Note: the PDK is modified. The flow below ran on ASAP7 with modified .lib files, in which the cells' delays, pin capacitances and power were randomly rescaled. The results are therefore not those of the original ASAP7. The other PDK files (.lef, .gds, wire RC) are unchanged.

`src/rtl/mt_stream_buffer_if.sv`:
```
// rtl/mt_stream_buffer_if.sv - generator extraction and output stream signals of the MT stream buffer
interface mt_stream_buffer_if;
  logic        gen_ready;
  logic [31:0] gen_num;
  logic        gen_trig;
  logic        m_valid;
  logic        m_ready;
  logic [31:0] m_data;

  modport master (
    input  gen_ready, gen_num, m_ready,
    output gen_trig, m_valid, m_data
  );

  modport slave (
    output gen_ready, gen_num, m_ready,
    input  gen_trig, m_valid, m_data
  );
endinterface

```
`src/rtl/mt_stream_buffer.sv`:
```
// rtl/mt_stream_buffer.sv - paces MT core extraction into a FWFT FIFO driving a valid/ready stream
module mt_stream_buffer #(
  parameter int DEPTH  = 8,
  parameter int RD_LAT = 2,
  parameter int CNT_W  = 32
) (
  input  logic                     clk,
  input  logic                     rst,
  input  logic                     en,
  input  logic                     flush,
  mt_stream_buffer_if.master       bus,
  output logic [$clog2(DEPTH):0]   level,
  output logic [CNT_W-1:0]         delivered
);

  localparam int PW = $clog2(DEPTH);
  localparam int SW = $clog2(RD_LAT + 1);

  typedef enum logic [1:0] {IDLE, WAIT, CAPTURE, SETTLE} state_t;

  state_t        state, state_nxt;
  logic [SW-1:0] settle_cnt, settle_nxt;
  logic [31:0]   mem [DEPTH];
  logic [PW-1:0] wr_ptr, rd_ptr;
  logic          fire, push, pop;

  always_comb begin
    state_nxt  = state;
    settle_nxt = settle_cnt;
    fire       = 1'b0;
    case (state)
      IDLE:    if (en) state_nxt = WAIT;
      WAIT:    if (bus.gen_ready) state_nxt = CAPTURE;
      CAPTURE: begin
        // Full test uses the registered level, so a same-cycle pop never frees a slot.
        fire = bus.gen_ready && (level < (PW+1)'(DEPTH)) && !flush && en && !rst;
        if (fire) begin
          settle_nxt = SW'(RD_LAT);
          state_nxt  = SETTLE;
        end else if (!bus.gen_ready) begin
          state_nxt = WAIT;
        end else if (!en) begin
          state_nxt = IDLE;
        end
      end
      SETTLE: begin
        // Runs to completion regardless of en/gen_ready so the in-flight read settles.
        settle_nxt = settle_cnt - SW'(1);
        if (settle_cnt == SW'(1)) state_nxt = en ? CAPTURE : IDLE;
      end
      default: state_nxt = IDLE;
    endcase
  end

  always_ff @(posedge clk) begin
    if (rst) begin
      state      <= IDLE;
      settle_cnt <= '0;
    end else begin
      state      <= state_nxt;
      settle_cnt <= settle_nxt;
    end
  end

  assign push         = fire;
  assign pop          = bus.m_valid && bus.m_ready && !flush;
  assign bus.gen_trig = fire;
  assign bus.m_valid  = (level != '0);
  assign bus.m_data   = bus.m_valid ? mem[rd_ptr] : 32'd0;

  always_ff @(posedge clk) begin
    if (push) mem[wr_ptr] <= bus.gen_num;
  end

  always_ff @(posedge clk) begin
    if (rst) begin
      wr_ptr    <= '0;
      rd_ptr    <= '0;
      level     <= '0;
      delivered <= '0;
    end else if (flush) begin
      wr_ptr <= '0;
      rd_ptr <= '0;
      level  <= '0;
    end else begin
      if (push) wr_ptr <= wr_ptr + PW'(1);
      if (pop) begin
        rd_ptr    <= rd_ptr + PW'(1);
        delivered <= delivered + CNT_W'(1);
      end
      if (push && !pop)      level <= level + (PW+1)'(1);
      else if (pop && !push) level <= level - (PW+1)'(1);
    end
  end

endmodule
```
`src/flat_wrapper.sv`:
```
// flat-port wrapper written by rule: the top's interface ports become plain ports
module mt_stream_buffer_flat 
#(
  parameter int DEPTH  = 8,
  parameter int RD_LAT = 2,
  parameter int CNT_W  = 32
)
  (clk, rst, en, flush, level, delivered, bus_gen_ready, bus_gen_num, bus_m_ready, bus_gen_trig, bus_m_valid, bus_m_data);
  mt_stream_buffer_if bus_i ();
  input  logic clk;
  input  logic rst;
  input  logic en;
  input  logic flush;
  output logic [$clog2(DEPTH):0] level;
  output logic [CNT_W-1:0] delivered;
  input wire logic [$bits(bus_i.gen_ready)-1:0] bus_gen_ready;
  input wire logic [$bits(bus_i.gen_num)-1:0] bus_gen_num;
  input wire logic [$bits(bus_i.m_ready)-1:0] bus_m_ready;
  output wire logic [$bits(bus_i.gen_trig)-1:0] bus_gen_trig;
  output wire logic [$bits(bus_i.m_valid)-1:0] bus_m_valid;
  output wire logic [$bits(bus_i.m_data)-1:0] bus_m_data;
  assign bus_i.gen_ready = bus_gen_ready;
  assign bus_i.gen_num = bus_gen_num;
  assign bus_i.m_ready = bus_m_ready;
  assign bus_gen_trig = bus_i.gen_trig;
  assign bus_m_valid = bus_i.m_valid;
  assign bus_m_data = bus_i.m_data;
  mt_stream_buffer #(.DEPTH(DEPTH), .RD_LAT(RD_LAT), .CNT_W(CNT_W)) u_core (.clk(clk), .rst(rst), .en(en), .flush(flush), .bus(bus_i), .level(level), .delivered(delivered));
endmodule
```
`config.mk`:
```
export PLATFORM = asap7
export DESIGN_NAME = mt_stream_buffer_flat
export DESIGN_NICKNAME = d
export VERILOG_FILES = /design/src/rtl/mt_stream_buffer_if.sv /design/src/rtl/mt_stream_buffer.sv /design/src/flat_wrapper.sv
export SDC_FILE = /design/constraint.sdc
export NUM_CORES = 1
export LEC_CHECK = 0
export BUFFER_PORTS_ARGS = -buffer_cell BUFx4_ASAP7_75t_R
export CAP_MARGIN = 20
export CORE_ASPECT_RATIO = 0.6
export CORE_MARGIN = 1.5
export CORE_UTILIZATION = 55
export CORNER = TC
export DETAILED_ROUTE_END_ITERATION = 16
export PLACE_DENSITY = 0.75
export SYNTH_ARGS = -nofsm -noshare
export SYNTH_HDL_FRONTEND = slang
export SYNTH_SLANG_ARGS = --single-unit
export TC_NLDM_LIB_FILES = /design/modified/asap7sc7p5t_AO_RVT_TT_nldm_211120.lib /design/modified/asap7sc7p5t_INVBUF_RVT_TT_nldm_220122.lib /design/modified/asap7sc7p5t_OA_RVT_TT_nldm_211120.lib /design/modified/asap7sc7p5t_SIMPLE_RVT_TT_nldm_211120.lib /design/modified/asap7sc7p5t_SEQ_RVT_TT_nldm_220123.lib
```
`constraint.sdc`:
```
# times in ps, capacitances in fF
create_clock -name clk -period 390 [get_ports clk]
set_clock_uncertainty 20 [all_clocks]
set_input_delay 39 -clock clk [delete_from_list [all_inputs] [get_ports clk]]
set_output_delay 39 -clock clk [all_outputs]
set_load 3 [all_outputs]
```
`asap7_excerpts/config.mk`:
```
# From asap7/config.mk (excerpt)
# The design's config.mk overrides what is set with ?=.
export DONT_USE_CELLS          = *x1p*_ASAP7* *xp*_ASAP7*
export DONT_USE_CELLS          += SDF* ICG*
export IO_PLACER_H             ?= M4
export IO_PLACER_V             ?= M5
export MIN_ROUTING_LAYER       ?= M2
export MIN_CLK_ROUTING_LAYER   ?= M4
export MAX_ROUTING_LAYER       ?= M7
```
`asap7_excerpts/tech.lef`:
```
# From asap7/lef/asap7_tech_1x_201209.lef (excerpt)
LAYER M1
  TYPE ROUTING ;
  DIRECTION VERTICAL ;
  PITCH 0.036 ;
  WIDTH 0.018 ;
END M1
LAYER M2
  TYPE ROUTING ;
  DIRECTION HORIZONTAL ;
  WIDTH 0.018 ;
  PITCH 0.045 0.036 ;
END M2
LAYER M3
  TYPE ROUTING ;
  DIRECTION VERTICAL ;
  PITCH 0.036 ;
  WIDTH 0.018 ;
END M3
LAYER M4
  TYPE ROUTING ;
  DIRECTION HORIZONTAL ;
  PITCH 0.048 ;
  WIDTH 0.024 ;
END M4
LAYER M5
  TYPE ROUTING ;
  DIRECTION VERTICAL ;
  PITCH 0.048 ;
  WIDTH 0.024 ;
END M5
LAYER M6
  TYPE ROUTING ;
  DIRECTION HORIZONTAL ;
  PITCH 0.064 ;
  WIDTH 0.032 ;
END M6
LAYER M7
  TYPE ROUTING ;
  DIRECTION VERTICAL ;
  PITCH 0.064 ;
  WIDTH 0.032 ;
  TYPE ROUTING ;
  DIRECTION VERTICAL ;
END M7
# From asap7/lef/asap7sc7p5t_28_R_1x_220121a.lef (excerpt)
SITE asap7sc7p5t
  CLASS CORE ;
  SIZE 0.054 BY 0.270 ;
END asap7sc7p5t
```
`asap7_excerpts/setRC.tcl`:
```
# From asap7/setRC.tcl (excerpt)
# Resistance in kohm and capacitance in fF, per um of wire. Final timing uses extracted values instead.
set_layer_rc -layer M2 -resistance 4.62311E-02 -capacitance 1.84542E-01
set_layer_rc -layer M3 -resistance 3.63251E-02 -capacitance 1.53955E-01
set_layer_rc -layer M4 -resistance 2.03083E-02 -capacitance 1.89434E-01
set_layer_rc -layer M5 -resistance 1.93005E-02 -capacitance 1.71593E-01
set_layer_rc -layer M6 -resistance 1.18619E-02 -capacitance 1.76146E-01
set_layer_rc -layer M7 -resistance 1.25311E-02 -capacitance 1.47030E-01
set_wire_rc -signal -resistance 3.23151E-02 -capacitance 1.73323E-01
set_wire_rc -clock -resistance 5.13971E-02 -capacitance 1.44549E-01
```
`asap7_excerpts/modified/cells.lib`:
```
/* Modified .lib (not the original ASAP7 values) */
/* An excerpt, not the whole library; the values are the modified ones that the flow read. It holds,
   for a selection of cell families, the type with the most instances after synthesis of run 1. It
   also covers part of the worst setup path after layout of run 1. Some of that path's arcs have
   their delay table, with only the index points near the path's slews and loads. Of an arc's
   conditions, only those that set its delay on the path are kept. Further tables are examples, with
   their first few index points only. All files have the units and conditions of the first. Other
   cells, attributes and tables are omitted. */
/* /design/modified/asap7sc7p5t_AO_RVT_TT_nldm_211120.lib (modified) */
library (asap7sc7p5t_AO_RVT_TT_nldm_211120) {
  delay_model : table_lookup;
  capacitive_load_unit (1,ff);
  leakage_power_unit : "1pW";
  time_unit : "1ps";
  voltage_unit : "1V";
  nom_voltage : 0.7;
  lu_table_template (delay_template_7x7_x1) {
    variable_1 : input_net_transition;
    variable_2 : total_output_net_capacitance;
  }
  cell (AO21x2_ASAP7_75t_R) {
    area : 0.10206;
    leakage_power () {
      value : 226.675;
    }
    pin (Y) {
      direction : output;
      function : "(A1 * A2) + (B)";
      timing () {
        related_pin : "A1";
        timing_sense : positive_unate;
        timing_type : combinational;
        cell_rise (delay_template_7x7_x1) {
          index_1 ("5, 10");
          index_2 ("1.44, 2.88");
          values ( \
            "22.3126, 26.3384", \
            "23.5731, 27.5919" \
          );
        }
      }
    }
    pin (A1) {
      direction : input;
      capacitance : 0.695424;
    }
    pin (A2) {
      direction : input;
      capacitance : 0.71475;
    }
    pin (B) {
      direction : input;
      capacitance : 0.715558;
    }
  }
}
/* /design/modified/asap7sc7p5t_INVBUF_RVT_TT_nldm_220122.lib (modified) */
library (asap7sc7p5t_INVBUF_RVT_TT_nldm_211120) {
  lu_table_template (delay_template_7x7_x1) {
    variable_1 : input_net_transition;
    variable_2 : total_output_net_capacitance;
  }
  cell (BUFx2_ASAP7_75t_R) {
    area : 0.0729;
    leakage_power () {
      value : 173.261;
    }
    pin (Y) {
      direction : output;
      function : "A";
    }
    pin (A) {
      direction : input;
      capacitance : 0.566336;
    }
  }
  cell (BUFx6f_ASAP7_75t_R) {
    area : 0.1458;
    pin (Y) {
      direction : output;
      function : "A";
      timing () {
        related_pin : "A";
        timing_sense : positive_unate;
        timing_type : combinational;
        cell_fall (delay_template_7x7_x1) {
          index_1 ("20, 40");
          index_2 ("5.76, 11.52");
          values ( \
            "19.9571, 23.1597", \
            "25.162, 28.4758" \
          );
        }
      }
    }
    pin (A) {
      direction : input;
      capacitance : 1.27504;
    }
  }
  cell (INVx1_ASAP7_75t_R) {
    area : 0.04374;
    leakage_power () {
      value : 43.9966;
    }
    pin (Y) {
      direction : output;
      function : "!A";
      timing () {
        related_pin : "A";
        timing_sense : negative_unate;
        timing_type : combinational;
        cell_rise (delay_template_7x7_x1) {
          index_1 ("5, 10, 20");
          index_2 ("0.72, 1.44, 2.88");
          values ( \
            "6.00922, 8.56189, 13.5507", \
            "7.56844, 10.1058, 15.0622", \
            "10.0861, 13.2837, 18.4132" \
          );
        }
      }
    }
    pin (A) {
      direction : input;
      capacitance : 0.836903;
    }
  }
}
/* /design/modified/asap7sc7p5t_OA_RVT_TT_nldm_211120.lib (modified) */
library (asap7sc7p5t_OA_RVT_TT_nldm_211120) {
  lu_table_template (delay_template_7x7_x1) {
    variable_1 : input_net_transition;
    variable_2 : total_output_net_capacitance;
  }
  power_lut_template (power_template_7x7_x1) {
    variable_1 : input_transition_time;
    variable_2 : total_output_net_capacitance;
  }
  cell (OA211x2_ASAP7_75t_R) {
    area : 0.11664;
    pin (Y) {
      direction : output;
      function : "(A1 * B * C) + (A2 * B * C)";
      timing () {
        related_pin : "C";
        timing_sense : positive_unate;
        timing_type : combinational;
        when : "(A1 * !A2 * B)";
        cell_rise (delay_template_7x7_x1) {
          index_1 ("10, 20");
          index_2 ("1.44, 2.88");
          values ( \
            "27.7323, 31.8028", \
            "29.5552, 33.6168" \
          );
        }
      }
    }
    pin (A1) {
      direction : input;
      capacitance : 0.654043;
    }
    pin (A2) {
      direction : input;
      capacitance : 0.692657;
    }
    pin (B) {
      direction : input;
      capacitance : 0.527708;
    }
    pin (C) {
      direction : input;
      capacitance : 0.541968;
    }
  }
  cell (OA21x2_ASAP7_75t_R) {
    area : 0.10206;
    leakage_power () {
      value : 192.048;
    }
    pin (Y) {
      direction : output;
      function : "(A1 * B) + (A2 * B)";
      internal_power () {
        related_pin : "B";
        when : "(!A1 * A2)";
        rise_power (power_template_7x7_x1) {
          index_1 ("5, 10, 20");
          index_2 ("1.44, 2.88");
          values ( \
            "0.190512, 0.199718", \
            "0.18645, 0.195379", \
            "0.18186, 0.185994" \
          );
        }
      }
    }
    pin (A1) {
      direction : input;
      capacitance : 0.743277;
    }
    pin (A2) {
      direction : input;
      capacitance : 0.783754;
    }
    pin (B) {
      direction : input;
      capacitance : 0.767356;
    }
  }
}
/* /design/modified/asap7sc7p5t_SIMPLE_RVT_TT_nldm_211120.lib (modified) */
library (asap7sc7p5t_SIMPLE_RVT_TT_nldm_211120) {
  lu_table_template (delay_template_7x7_x1) {
    variable_1 : input_net_transition;
    variable_2 : total_output_net_capacitance;
  }
  power_lut_template (power_template_7x7_x1) {
    variable_1 : input_transition_time;
    variable_2 : total_output_net_capacitance;
  }
  cell (AND3x1_ASAP7_75t_R) {
    area : 0.08748;
    leakage_power () {
      value : 122.927;
    }
    pin (Y) {
      direction : output;
      function : "(A * B * C)";
      timing () {
        related_pin : "B";
        timing_sense : positive_unate;
        timing_type : combinational;
        cell_rise (delay_template_7x7_x1) {
          index_1 ("5, 10, 20");
          index_2 ("1.44, 2.88");
          values ( \
            "28.8426, 35.8273", \
            "30.0663, 37.0351", \
            "32.486, 39.4449" \
          );
        }
      }
    }
    pin (A) {
      direction : input;
      capacitance : 0.766682;
    }
    pin (B) {
      direction : input;
      capacitance : 0.71892;
    }
    pin (C) {
      direction : input;
      capacitance : 0.717977;
    }
  }
  cell (NAND2x1_ASAP7_75t_R) {
    area : 0.08748;
    leakage_power () {
      value : 96.7096;
    }
    pin (Y) {
      direction : output;
      function : "(!A) + (!B)";
      internal_power () {
        related_pin : "B";
        rise_power (power_template_7x7_x1) {
          index_1 ("5, 10");
          index_2 ("0.72, 1.44");
          values ( \
            "0.242369, 0.25201", \
            "0.232834, 0.240388" \
          );
        }
      }
    }
    pin (A) {
      direction : input;
      capacitance : 1.23773;
    }
    pin (B) {
      direction : input;
      capacitance : 1.23791;
    }
  }
  cell (NAND2x2_ASAP7_75t_R) {
    area : 0.1458;
    pin (Y) {
      direction : output;
      function : "(!A) + (!B)";
      timing () {
        related_pin : "A";
        timing_sense : negative_unate;
        timing_type : combinational;
        cell_rise (delay_template_7x7_x1) {
          index_1 ("5, 10, 20");
          index_2 ("1.44, 2.88");
          values ( \
            "11.0296, 14.2782", \
            "12.8416, 16.0459", \
            "16.7413, 19.9983" \
          );
        }
      }
    }
    pin (A) {
      direction : input;
      capacitance : 2.40256;
    }
    pin (B) {
      direction : input;
      capacitance : 2.5494;
    }
  }
  cell (NOR2x1_ASAP7_75t_R) {
    area : 0.08748;
    leakage_power () {
      value : 150.175;
    }
    pin (Y) {
      direction : output;
      function : "(!A * !B)";
      timing () {
        related_pin : "A";
        timing_sense : negative_unate;
        timing_type : combinational;
        cell_rise (delay_template_7x7_x1) {
          index_1 ("5, 10, 20");
          index_2 ("0.72, 1.44");
          values ( \
            "8.83134, 11.501", \
            "10.2621, 12.9529", \
            "12.5337, 15.5278" \
          );
        }
      }
    }
    pin (A) {
      direction : input;
      capacitance : 0.991346;
    }
    pin (B) {
      direction : input;
      capacitance : 1.00701;
    }
  }
  cell (OR3x1_ASAP7_75t_R) {
    area : 0.08748;
    leakage_power () {
      value : 107.677;
    }
    pin (Y) {
      direction : output;
      function : "(A) + (B) + (C)";
      timing () {
        related_pin : "C";
        timing_sense : positive_unate;
        timing_type : combinational;
        cell_rise (delay_template_7x7_x1) {
          index_1 ("10, 20, 40");
          index_2 ("0.72, 1.44, 2.88");
          values ( \
            "9.60834, 11.4954, 15.0251", \
            "11.4919, 13.3525, 16.8765", \
            "14.187, 16.0722, 19.6222" \
          );
        }
      }
    }
    pin (A) {
      direction : input;
      capacitance : 0.573764;
    }
    pin (B) {
      direction : input;
      capacitance : 0.53647;
    }
    pin (C) {
      direction : input;
      capacitance : 0.536748;
    }
  }
  cell (XNOR2x2_ASAP7_75t_R) {
    area : 0.16038;
    leakage_power () {
      value : 262.556;
    }
    pin (Y) {
      direction : output;
      function : "(A * B) + (!A * !B)";
      timing () {
        related_pin : "A";
        timing_sense : positive_unate;
        timing_type : combinational;
        when : "B";
        cell_rise (delay_template_7x7_x1) {
          index_1 ("5, 10, 20");
          index_2 ("1.44, 2.88");
          values ( \
            "13.4065, 15.669", \
            "14.1133, 16.3756", \
            "15.4897, 17.7444" \
          );
        }
      }
    }
    pin (A) {
      direction : input;
      capacitance : 1.07965;
    }
    pin (B) {
      direction : input;
      capacitance : 1.04379;
    }
  }
}
/* /design/modified/asap7sc7p5t_SEQ_RVT_TT_nldm_220123.lib (modified) */
library (asap7sc7p5t_SEQ_RVT_TT_nldm_220123) {
  lu_table_template (delay_template_7x7) {
    variable_1 : input_net_transition;
    variable_2 : total_output_net_capacitance;
  }
  power_lut_template (passive_power_template_7x1) {
    variable_1 : input_transition_time;
  }
  cell (DFFHQNx1_ASAP7_75t_R) {
    area : 0.2916;
    leakage_power () {
      value : 275.684;
    }
    pin (QN) {
      direction : output;
      function : "IQN";
    }
    pin (CLK) {
      direction : input;
      capacitance : 0.659883;
      internal_power () {
        when : "(!D * !QN)";
        fall_power (passive_power_template_7x1) {
          index_1 ("5, 10, 20");
          values ( \
            "0.533668, 0.530477, 0.524991" \
          );
        }
      }
    }
    pin (D) {
      direction : input;
      capacitance : 0.776763;
    }
    ff (IQN,IQNN) {
      clocked_on : "CLK";
      next_state : "!D";
    }
  }
  cell (DFFHQNx3_ASAP7_75t_R) {
    area : 0.32076;
    pin (QN) {
      direction : output;
      function : "IQN";
      timing () {
        related_pin : "CLK";
        timing_sense : non_unate;
        timing_type : rising_edge;
        cell_fall (delay_template_7x7) {
          index_1 ("10, 20");
          index_2 ("2.88, 5.76, 11.52");
          values ( \
            "69.4257, 76.9913, 88.4016", \
            "72.621, 80.1859, 91.5969" \
          );
        }
      }
    }
    pin (CLK) {
      direction : input;
      capacitance : 0.660614;
    }
    pin (D) {
      direction : input;
      capacitance : 0.776565;
    }
    ff (IQN,IQNN) {
      clocked_on : "CLK";
      next_state : "!D";
    }
  }
}
```
Results with the modified .lib:
---- Use of the excerpt's cells after synthesis of run 1 ----
cells by type
  cell type                      number  area (um2)
  NAND2x1                        367     32.105
  DFFHQNx1                       305     88.938
  OA21x2                         226     23.066
  INVx1                          177     7.742
  OA211x2                        130     15.163
  BUFx2                          100     7.290
  OR3x1                          87      7.611
  AND3x1                         57      4.986
  NOR2x1                         36      3.149
  AO21x2                         28      2.858
  BUFx6f                         21      3.062
  XNOR2x2                        15      2.406
  types not in the excerpt (18)  124     12.874
  total                          1673    211.250

---- Worst setup path after layout of run 1, arc by arc ----
Extracted parasitics: loads include the wires, and delays are computed at the effective capacitance, not at the whole load.
start of the path
  path type ............................... register -> output
  launch clock arrival .................... 75.5 ps
arc by arc
  cell type  arc      edges       input wire delay (ps)  input transition (ps)  fanout  output load (fF)  cell delay (ps)  arrival at the output (ps)
  DFFHQNx3   CLK->QN  rise->fall  0.0                    16.8                   4       4.84              76.6             152.1
  BUFx6f     A->Y     fall->fall  0.2                    36.5                   5       8.02              25.2             177.6
  BUFx12f    A->Y     fall->fall  0.9                    13.3                   4       11.46             16.9             195.4
  BUFx16f    A->Y     fall->fall  3.0                    14.7                   6       13.89             20.1             218.5
  NAND2x2    A->Y     fall->rise  3.3                    15.7                   1       0.63              13.2             235.0
  OA211x2    C->Y     rise->rise  0.1                    17.1                   1       0.84              27.3             262.4
  OR3x1      C->Y     rise->rise  0.1                    11.5                   1       0.79              10.0             272.5
  AND3x1     B->Y     rise->rise  0.1                    6.9                    1       1.97              31.8             304.3
  BUFx4f     A->Y     rise->rise  0.4                    26.9                   1       3.14              19.9             324.6
end of the path
  arrival time ............................ 324.9 ps
  data required time ...................... 331.0 ps
  slack ................................... 6.1 ps

Results with the modified .lib:
==> metrics.yaml, run 1 <==
outcome: "finished, final reports clean"
p_comb_share_pct: 8.0
pwr-share-clk_pct: 41.8
fill_cells: 1809
yosysTopAreaCell: "DFFHQNx1"
wl_um: 4306
die_x_um: 28.30
netlist_top_cells_count: "NAND2x1, DFFHQNx1, OA21x2"
min_to: "u_core.mem[0][19]"
final_max_slew_viol_count: 0
die_h_um: 18.18
max_freq_ghz: 2.605
netlist_instances: 1673
worstHoldStart: "bus_gen_num[19]"
crit_type: "register to output port"
hold_ws_ps: 9.581
synth_compound_area_share_pct: 21.01
cp-end-kind: "output port"
diodes: 0
peakVddDrop_mv: 3.403
port_buffers: 107
cts.htree.levels: 1
p_int_mw: 1.331
yosysUniqueCellTypes: 30
areaGrowthSynthToFinish_pct: 15.11
r2r_start: "u_core.level[3]"
slowest_delay_ps: 77
route.detailed.drc: 0
r2r_slack_ps: 35
wl_m4_um: 467
design_area_sq_um: 243.2
grt_pass1_vias: 12890
worstPathRequired_ps: 331
ys_top_cells_by_area: "DFFHQNx1, NAND2x1, OA21x2"
fin_nets: 1830
seq_area_sq_um: 88.98
setup_tns_ps: 0
num_vias: 14710
crit_chain: "BUFx6f > BUFx12f > BUFx16f > NAND2x2 > OA211x2 > OR3x1 > AND3x1 > BUFx4f"
synthArstFlopShare_pct: 0
synth_comb_area_leader: "simple AND/OR/NAND/NOR gates"
clock_path_buffers: 3
yosysSeqAreaShare_pct: 42.10
clk_pin_slew_ps: 21
avgSynthCellArea_sq_um: 0.1263
grt_max_degree: 95
io_pins: 108
synth_xor_area_share_pct: 1.215
cts_tree: "built"
dr_wl_m3_um: 1939
worstPathArrival_ps: 325
initial_core_util_pct: 56.29
worstSetupStartpointType: "register"
reg2regPathDepth: 6
drtAntennaViolNets: 0
cts-root-buf: "BUFx8"
grt_usage_pct: 9.214
via_per_inst: 7.574
placedInstanceArea_sq_um: 217.1
hold_depth: 4
grt_pass1_wl_um: 6376
yosysMostFrequentCell: "NAND2x1"
overflow: 0
cts_sinks: 305
gp_congestion: 0.5372
power_density_nw_per_um2: 7536
detail_route.wl_per_cell_um: 2.217
synthAdderAreaFrac_pct: 0
synth_top_area_share_pct: 42.10
firstDrtPassIters: 4
core_region_area_sq_um: 375.3
r2r_end: "u_core.mem[6][11]"
rsz0062_at_grt: "yes"
maxCapViolCount: 0
swShare_pct: 27.36
yosys_warnings: 1
synthFlopType: "DFFHQNx1"
std_cell_rows: 55
relSlewSlack_pct: 44.32
seq_power_share_pct: 50.1
worstSkewPairLatency_ps: 77
numCtsBuffers: 18
worst_pin_slew_ps: 178.2
power_switching_mw: 0.5013
cp_num_buf_inv: 4
dr.first_iter.drc_count: 343
multi_input_area_sq_um: 104.5
ys_ff_latch: 305
slowest_stage: "DFFHQNx3"
min_path_type: "input pin to register"
drive_above_1_share_pct: 43.24
leakagePower_nw: 332.0
syn_area_sq_um: 211.3
fin_util_pct: 64.79
wirelength_m2_um: 1789
fin_crit_ps: 383.9
setup_viol: 0
synthSimpleGateAreaFrac_pct: 25.45
crit_fanout: 6
cpLargestDelayFamily: "buffers and inverters"
hpwlAfterDp_um: 2429
dieArea_sq_um: 514.5
fin_crit_sh_pct: 98.43
synth_fp_nets: 1711
hold_viol: 0
==> worst max path at each step <==
stage,startpoint,end,depth (start not counted)
after floorplan,u_core.level[1],u_core.delivered[13],7
after global placement,register,bus_m_data[14],5
after detailed placement,register,bus_m_data[14],5
after CTS,register,bus_m_data[14],6
after global routing,register,bus_m_data[19],8
final,register,bus_m_data[31],8
==> flip-flops by register name, summed over array words and instances (netlist names), named ones only <==
| signal | cells |
|---|---|
| u_core.delivered | 32 |
| u_core.level | 4 |
| u_core.mem | 256 |
| u_core.rd_ptr | 3 |
| u_core.settle_cnt | 2 |
| u_core.state | 2 |
| u_core.wr_ptr | 3 |
==> placed cells by master (no fill, tap or decap), types with 15 or more instances in the layout <==
master,synthesis,layout
OA21x2,226,226
BUFx16f,0,26
BUFx3,27,21
BUFx6f,21,20
NOR2x1,36,36
NAND2x2,0,61
AND3x1,57,54
OR3x1,87,87
OA211x2,130,130
DFFHQNx1,305,303
XNOR2x2,15,15
AND2x2,17,17
NAND2x1,367,306
BUFx2,100,72
BUFx4,0,95
OR4x1,16,16
AO21x2,28,28
INVx1,177,176
==> metal layers <==
layer / GRT usage (%) / share of wire [%] / vias to the layer above
M5: 1.332 / 2.6 / 0
M7: 0 / 0 / -
M4: 1.955 / 11 / 114
M1: - / - / 5701
M3: 17.60 / 45 / 847
M2: 23.90 / 42 / 8046
M6: 0 / 0 / 0
==> area by class of cell <==
class	instances	area share, %
sequential	305	36.59
clock buffer	26	3.010
clock inverter	6	0.2878
multi-input combinational	1036	42.98
inverter	179	3.250
tap	138	1.655
timing repair buffer	252	12.23
==> metrics by stage <==
| step | power, mW | instances | setup slack, ps |
|---|---|---|---|
| after floorplan | 1.063 | 1673 | 106.6 |
| after global routing | 1.868 | 1942 | -8.859 |
| after CTS | 1.831 | 1905 | -0.5594 |
| after detailed placement | 1.077 | 1799 | 62.45 |
| final | 1.832 | 1942 | 6.129 |
| after global placement | 1.076 | 1799 | 65.17 |
==> tightest hold or removal path: cells and delay by family <==
kind	cells	cell delay, ps
buffers and inverters	3	56
AO/OA/AOI/OAI	1	26
==> power groups by stage <==
stage          clock network (mW)  logic [mW]  registers, mW
6_report                    0.766       0.147          0.919
5_1_grt                     0.796       0.154          0.919
4_1_cts                     0.770       0.143          0.918
3_5_place_dp                    0       0.131          0.945
3_3_place_gp                    0       0.130          0.945
2_1_floorplan                   0       0.119          0.943
==> cells by family after synthesis <==
logic type             after synthesis
XOR/XNOR                            16
buffers and inverters              332
flip-flops                         305
AND/OR/NAND/NOR                    606
AO/OA/AOI/OAI                      414
==> what timing repair did <==
item	in CTS	in global routing
pin swaps	0	29
endpoints found under the hold margin	267	0
hold buffers	72	0
setup endpoints to repair	32	30
gates resized for setup	5	119
setup buffers	1	15
cloned	1	23
(Power assumes the default switching activity.)
==> inputs of run 2 (changes only) <==
--- a/config.mk
+++ b/config.mk
@@ -12,6 +12,7 @@
 export CORE_UTILIZATION = 55
 export CORNER = TC
 export DETAILED_ROUTE_END_ITERATION = 16
+export HOLD_SLACK_MARGIN = 2.0
 export PLACE_DENSITY = 0.75
 export SYNTH_ARGS = -nofsm -noshare
 export SYNTH_HDL_FRONTEND = slang
==> constraint.sdc (replaced) <==
# times in ps, capacitances in fF
create_clock -name clk -period 476 [get_ports clk]
set_clock_uncertainty 20 [all_clocks]
set_input_delay 47.6 -clock clk [delete_from_list [all_inputs] [get_ports clk]]
set_output_delay 47.6 -clock clk [all_outputs]
set_load 3 [all_outputs]
Results with the modified .lib:
==> metrics.yaml, run 2 (same netlist as run 1, synthesis figures left out) <==
drtAntennaViolNets: 0  # unchanged
grt_max_degree: 71  # -25%
fin_crit_ps: 450.6
fill_cells: 1870  # +3.4%
maxCapViolCount: 0  # unchanged
crit_fanout: 49  # +43
rsz0062_at_grt: "no"
wl_um: 4106  # -4.6%
core_region_area_sq_um: 375.3  # unchanged
seq_area_sq_um: 88.98  # unchanged
std_cell_rows: 55  # unchanged
dr.first_iter.drc_count: 315  # -8.2%
min_path_type: "input pin to register"
layout_commonest_cell: "NAND2x1"
reg.largest.list: "u_core.mem: 256 flops, u_core.delivered: 32 flops, u_core.level: 4 flops"
grt_pass1_wl_um: 6495  # +1.9%
cts_tree: "built"
min_to: "u_core.level[2]"
finalPower_mw: 1.524  # -17%
max_freq_ghz: 2.219
fin_cells: 1925  # -0.88%
cts_sinks: 305  # unchanged
hpwlAfterDp_um: 2432  # +0.14%
dieArea_sq_um: 514.5  # unchanged
port_buffers: 107  # unchanged
firstDrtPassIters: 4  # unchanged
areaGrowthSynthToFinish_pct: 9.503
outcome: "finished, final reports clean"
initial_core_util_pct: 56.29  # unchanged
relSlewSlack_pct: 19.06  # -25 points
worstSetupStartpointType: "register"
slowest_stage: "DFFHQNx3"
worstHoldStart: "flush"
via_per_inst: 7.514  # -0.79%
multi_input_area_sq_um: 100.7  # -3.6%
final_max_slew_viol_count: 0  # unchanged
r2r_start: "u_core.state[0]"
crit_chain: "BUFx3 > NAND2x1 > OA211x2 > OR3x1 > AND3x1 > BUFx4"
dp.cells: 1794  # -0.28%
drive_above_1_share_pct: 39.12  # -4.1 points
power_density_nw_per_um2: 6589  # -13%
numCtsBuffers: 18  # unchanged
leakagePower_nw: 288.4  # -13%
r2r_slack_ps: 90  # +55 ps
top_register: "u_core.mem"
hold_depth: 5  # +1
setup_viol: 0  # unchanged
clock_path_buffers: 3  # unchanged
hold_viol: 0  # unchanged
worstPathArrival_ps: 383  # +58 ps
clk_pin_slew_ps: 20  # about the same
reg2regPathDepth: 6  # unchanged
gp_congestion: 0.5427  # +1.0%
setup_tns_ps: 0  # unchanged
largest_reg_flops: 256  # unchanged
worstSkewPairLatency_ps: 77  # about the same
cts_resized: 0  # -5
cp-end-kind: "output port"
worst_pin_slew_ps: 259.0  # +80.81 ps
cp_num_buf_inv: 2  # -2
postCtsSetupRepairBufs: 0  # -1
cts-root-buf: "BUFx8"
num_vias: 14460  # -1.7%
grt_usage_pct: 9.476  # +0.26 points
grt_pass1_vias: 12830  # -0.46%
r2r_end: "u_core.mem[0][14]"
design_area_sq_um: 231.3  # -4.9%
placedInstanceArea_sq_um: 215.8  # -0.63%
fin_nets: 1813  # -0.93%
cpLargestDelayFamily: "buffers and inverters"
peakVddDrop_mv: 2.755  # -19%
diodes: 0  # unchanged
fin_crit_sh_pct: 94.66
mostFrequentLayoutCells: "NAND2x1, DFFHQNx1, OA21x2"
overflow: 0  # unchanged
route.detailed.drc: 0  # unchanged
detail_route.wl_per_cell_um: 2.133  # -3.8%
cts.htree.levels: 1  # unchanged
die_x_um: 28.30  # unchanged
io_pins: 108  # unchanged
slowest_delay_ps: 76  # about the same
worstPathRequired_ps: 408  # +77 ps
crit_type: "register to output port"
die_h_um: 18.18  # unchanged
[run 2: cell count changes in the layout (fill, tap and decap cells not counted), sizes merged]
cell / previous run / this run
CKINVDC: 1 / 0
INV: 184 / 183
BUF: 278 / 263
[run 2: repair_timing]
item,4_1_cts,5_1_grt
hold endpoints to repair,259,5
setup endpoints to repair,0,0
hold buffers,97,2
[run 2: area by class of cell]
| class | instances | share of cell area [%] |
|---|---|---|
| inverters | 179 | 3.410 |
| clock inverters | 4 | 0.1702 |
| flip-flops and latches | 305 | 38.47 |
| multi-input cells | 1036 | 43.53 |
| well taps | 138 | 1.740 |
| clock buffers | 28 | 3.441 |
| repair buffers | 235 | 9.240 |
[run 2: metrics by stage]
step | utilization (%) | setup slack, ps | hold WS (ps)
4_1_cts | 61.60 | 41.86 | 2.511
2_1_floorplan | - | 189.7 | 23.87
6_report | 61.64 | 25.41 | 6.718
5_1_grt | 61.64 | 19.24 | 4.993
3_5_place_dp | 57.49 | 117.2 | 41.07
3_3_place_gp | 57.49 | 119.0 | 40.04
[run 2: layer usage]
metal,up-vias,wire (um),share of wire [%],track usage [%]
M3,841,1835,45,17.95
M5,0,96,2.3,1.300
M4,109,398,9.7,1.851
M2,7847,1775,43,24.99
M1,5667,-,-,-
M6,0,0,0,0
M7,-,0,0,0
[run 2: worst max-delay path by stage]
stage          cells past startpoint             from           endpoint
2_1_floorplan                      7         register     bus_m_data[10]
3_3_place_gp                       6  u_core.state[0]  u_core.mem[0][16]
3_5_place_dp                       6  u_core.state[0]  u_core.mem[0][15]
4_1_cts                            6         register     bus_m_data[25]
5_1_grt                            6         register     bus_m_data[25]
6_report                           6         register     bus_m_data[25]
[run 2: worst min-delay path: cells and delay by family]
| family | cells | cell delay [ps] |
|---|---|---|
| compound gates | 1 | 10 |
| simple gates | 1 | 13 |
| buf+inv | 3 | 47 |
[run 2: power by group]
group          total [mW]  switching (mW)  leakage, nW  internal, mW
clock               0.653           0.342         16.3         0.311
combinational       0.121          0.0481          193        0.0729
sequential          0.750          0.0200         78.7         0.730
total                1.52           0.410          288          1.11
==> inputs of run 3 (changes only) <==
--- a/config.mk
+++ b/config.mk
@@ -7,7 +7,7 @@
 export LEC_CHECK = 0
 export BUFFER_PORTS_ARGS = -buffer_cell BUFx4_ASAP7_75t_R
 export CAP_MARGIN = 20
-export CORE_ASPECT_RATIO = 0.6
+export CORE_ASPECT_RATIO = 1.5
 export CORE_MARGIN = 1.5
 export CORE_UTILIZATION = 55
 export CORNER = TC
Results with the modified .lib:
==> metrics.yaml, run 3 (same netlist as run 1, synthesis figures left out) <==
peakVddDrop_mv: 5.397  # +96%
mostFrequentLayoutCells: "NAND2x1, DFFHQNx1, OA21x2"
num_vias: 14030  # -3.0%
path_depth: 6  # unchanged
max_freq_ghz: 2.098  # -5.4%
hold_viol: 0  # unchanged
dieArea_sq_um: 513.1  # -0.29%
layout_commonest_cell: "NAND2x1"
via_per_inst: 7.159  # -4.7%
placedInstanceArea_sq_um: 217.2  # +0.69%
finalPower_mw: 1.501  # -1.5%
port_buffers: 107  # unchanged
cts-root-buf: "BUFx8"
maxCapViolCount: 0  # unchanged
power_density_nw_per_um2: 6455  # -2.0%
worstSetupStartpointType: "register"
grt_max_degree: 82  # +15%
crit_type: "register to output port"
cts_resized: 0  # unchanged
violations: "negative setup slack"
overflow: 0  # unchanged
grt_pass1_vias: 12840  # +0.062%
clock_path_buffers: 3  # unchanged
relSlewSlack_pct: 17.11  # -1.9 points
worstPathArrival_ps: 409  # +26 ps
r2r_slack_ps: 99  # +9 ps
multi_input_area_sq_um: 100.7  # unchanged
fin_nets: 1810  # -0.17%
core_region_area_sq_um: 379.8  # +1.2%
cts_sinks: 305  # unchanged
dr.first_iter.drc_count: 232  # -26%
diodes: 0  # unchanged
areaGrowthSynthToFinish_pct: 10.04
postCtsSetupRepairBufs: 0  # unchanged
crit_fanout: 81  # +65%
rsz0062_at_grt: "no"
numCtsBuffers: 18  # unchanged
worst_pin_slew_ps: 265.2  # +6.237 ps
setup_viol: 1  # +1
reg.largest.list: "u_core.mem: 256 flops, u_core.delivered: 32 flops, u_core.level: 4 flops"
leakagePower_nw: 289.3  # +0.30%
die_h_um: 27.00  # +49%
grt_pass1_wl_um: 6260  # -3.6%
die_x_um: 19.00  # -33%
cts.htree.levels: 1  # unchanged
detail_route.wl_per_cell_um: 2.020  # -5.3%
pre_cts_ws_ps: 116.8  # -0.3900 ps
slowest_delay_ps: 105  # +29 ps
clk_pin_slew_ps: 22  # +2 ps
outcome: "finished, violations left"
wl_um: 3959  # -3.6%
drive_above_1_share_pct: 39.01  # -0.10 points
cts_tree: "built"
layout_setup_ws_ps: -0.5514  # -25.96 ps
worstSkewPairLatency_ps: 77  # about the same
reg2regPathDepth: 6  # unchanged
cp-end-kind: "output port"
route.detailed.drc: 0  # unchanged
firstDrtPassIters: 4  # unchanged
cts_hold_buf: 94  # -3.1%
min_path_type: "input pin to register"
final_max_slew_viol_count: 0  # unchanged
gp_congestion: 0.5511  # +1.5%
design_area_sq_um: 232.4  # +0.49%
slowest_stage: "DFFHQNx3"
grt_usage_pct: 8.978  # -0.50 points
hold_ws_ps: 4.096  # -2.622 ps
initial_core_util_pct: 55.62  # -0.67 points
seq_area_sq_um: 88.98  # unchanged
worstPathRequired_ps: 408  # about the same
cp_num_buf_inv: 2  # unchanged
cpLargestDelayFamily: "flip-flops"
largest_reg_flops: 256  # unchanged
fin_util_pct: 61.21  # -0.43 points
crit_chain: "BUFx24 > NAND2x1 > OA211x2 > OR3x1 > AND3x1 > BUFx4"
fin_crit_ps: 476.6  # +25.96 ps
io_pins: 108  # unchanged
r2r_end: "u_core.mem[6][20]"
r2r_start: "u_core.state[0]"
std_cell_rows: 88  # +60%
top_register: "u_core.mem"
fin_crit_sh_pct: 100.1  # +5.5 points
hpwlAfterDp_um: 2363  # -2.8%
fill_cells: 2007  # +7.3%
cp-endpoint: "bus_m_data[1]"
drtAntennaViolNets: 0  # unchanged
-- run 3: routing by layer --
metal	routed length (um)	track usage, %	up-vias	part of all wire [%]
M3	2011	19.43	607	51
M7	0	0	-	0
M1	-	-	5661	-
M6	0	0	0	0
M4	325	2.055	73	8.2
M2	1546	20.33	7690	39
M5	75	1.524	0	1.9
-- run 3: stage by stage --
step                cells  TNS [ps]
floorplan            1673         0
global placement     1831         0
detailed placement   1831         0
CTS                  1957         0
global route         1960         0
finish               1960   -0.5514
-- run 3: tightest hold or removal path, stage by stage --
cell	delay (ps)
BUFx4	20
INVx1	10
OR3x1	13
AOI21x1	10
BUFx2	15
-- run 3: worst min-delay path by stage --
stage | from | endpoint | slack [ps] | depth (start not counted)
floorplan | rst | u_core.state[1] | 24 | 1
CTS | bus_gen_num[0] | u_core.mem[5][0] | 2 | 3
global route | bus_gen_ready | u_core.state[1] | 5 | 5
finish | bus_gen_ready | u_core.state[1] | 4 | 5
detailed placement | u_core.delivered[5] | u_core.delivered[5] | 41 | 1
global placement | u_core.delivered[5] | u_core.delivered[5] | 40 | 1
-- run 3: cell type report --
type                       count  share of cell area [%]
multi-input combinational   1036                   43.32
sequential                   305                   38.28
timing repair buffer         232                   9.296
inverter                     179                   3.393
clock buffer                  28                   3.274
tap                          176                   2.208
clock inverter                 4                  0.2258
-- run 3: report_power, final --
group          total [mW]  leakage (nW)  internal, mW  switching [mW]
Sequential          0.750          78.7         0.730          0.0197
Combinational       0.121           195        0.0727          0.0477
Clock               0.630          15.4         0.295           0.334
Total                1.50           289          1.10           0.402
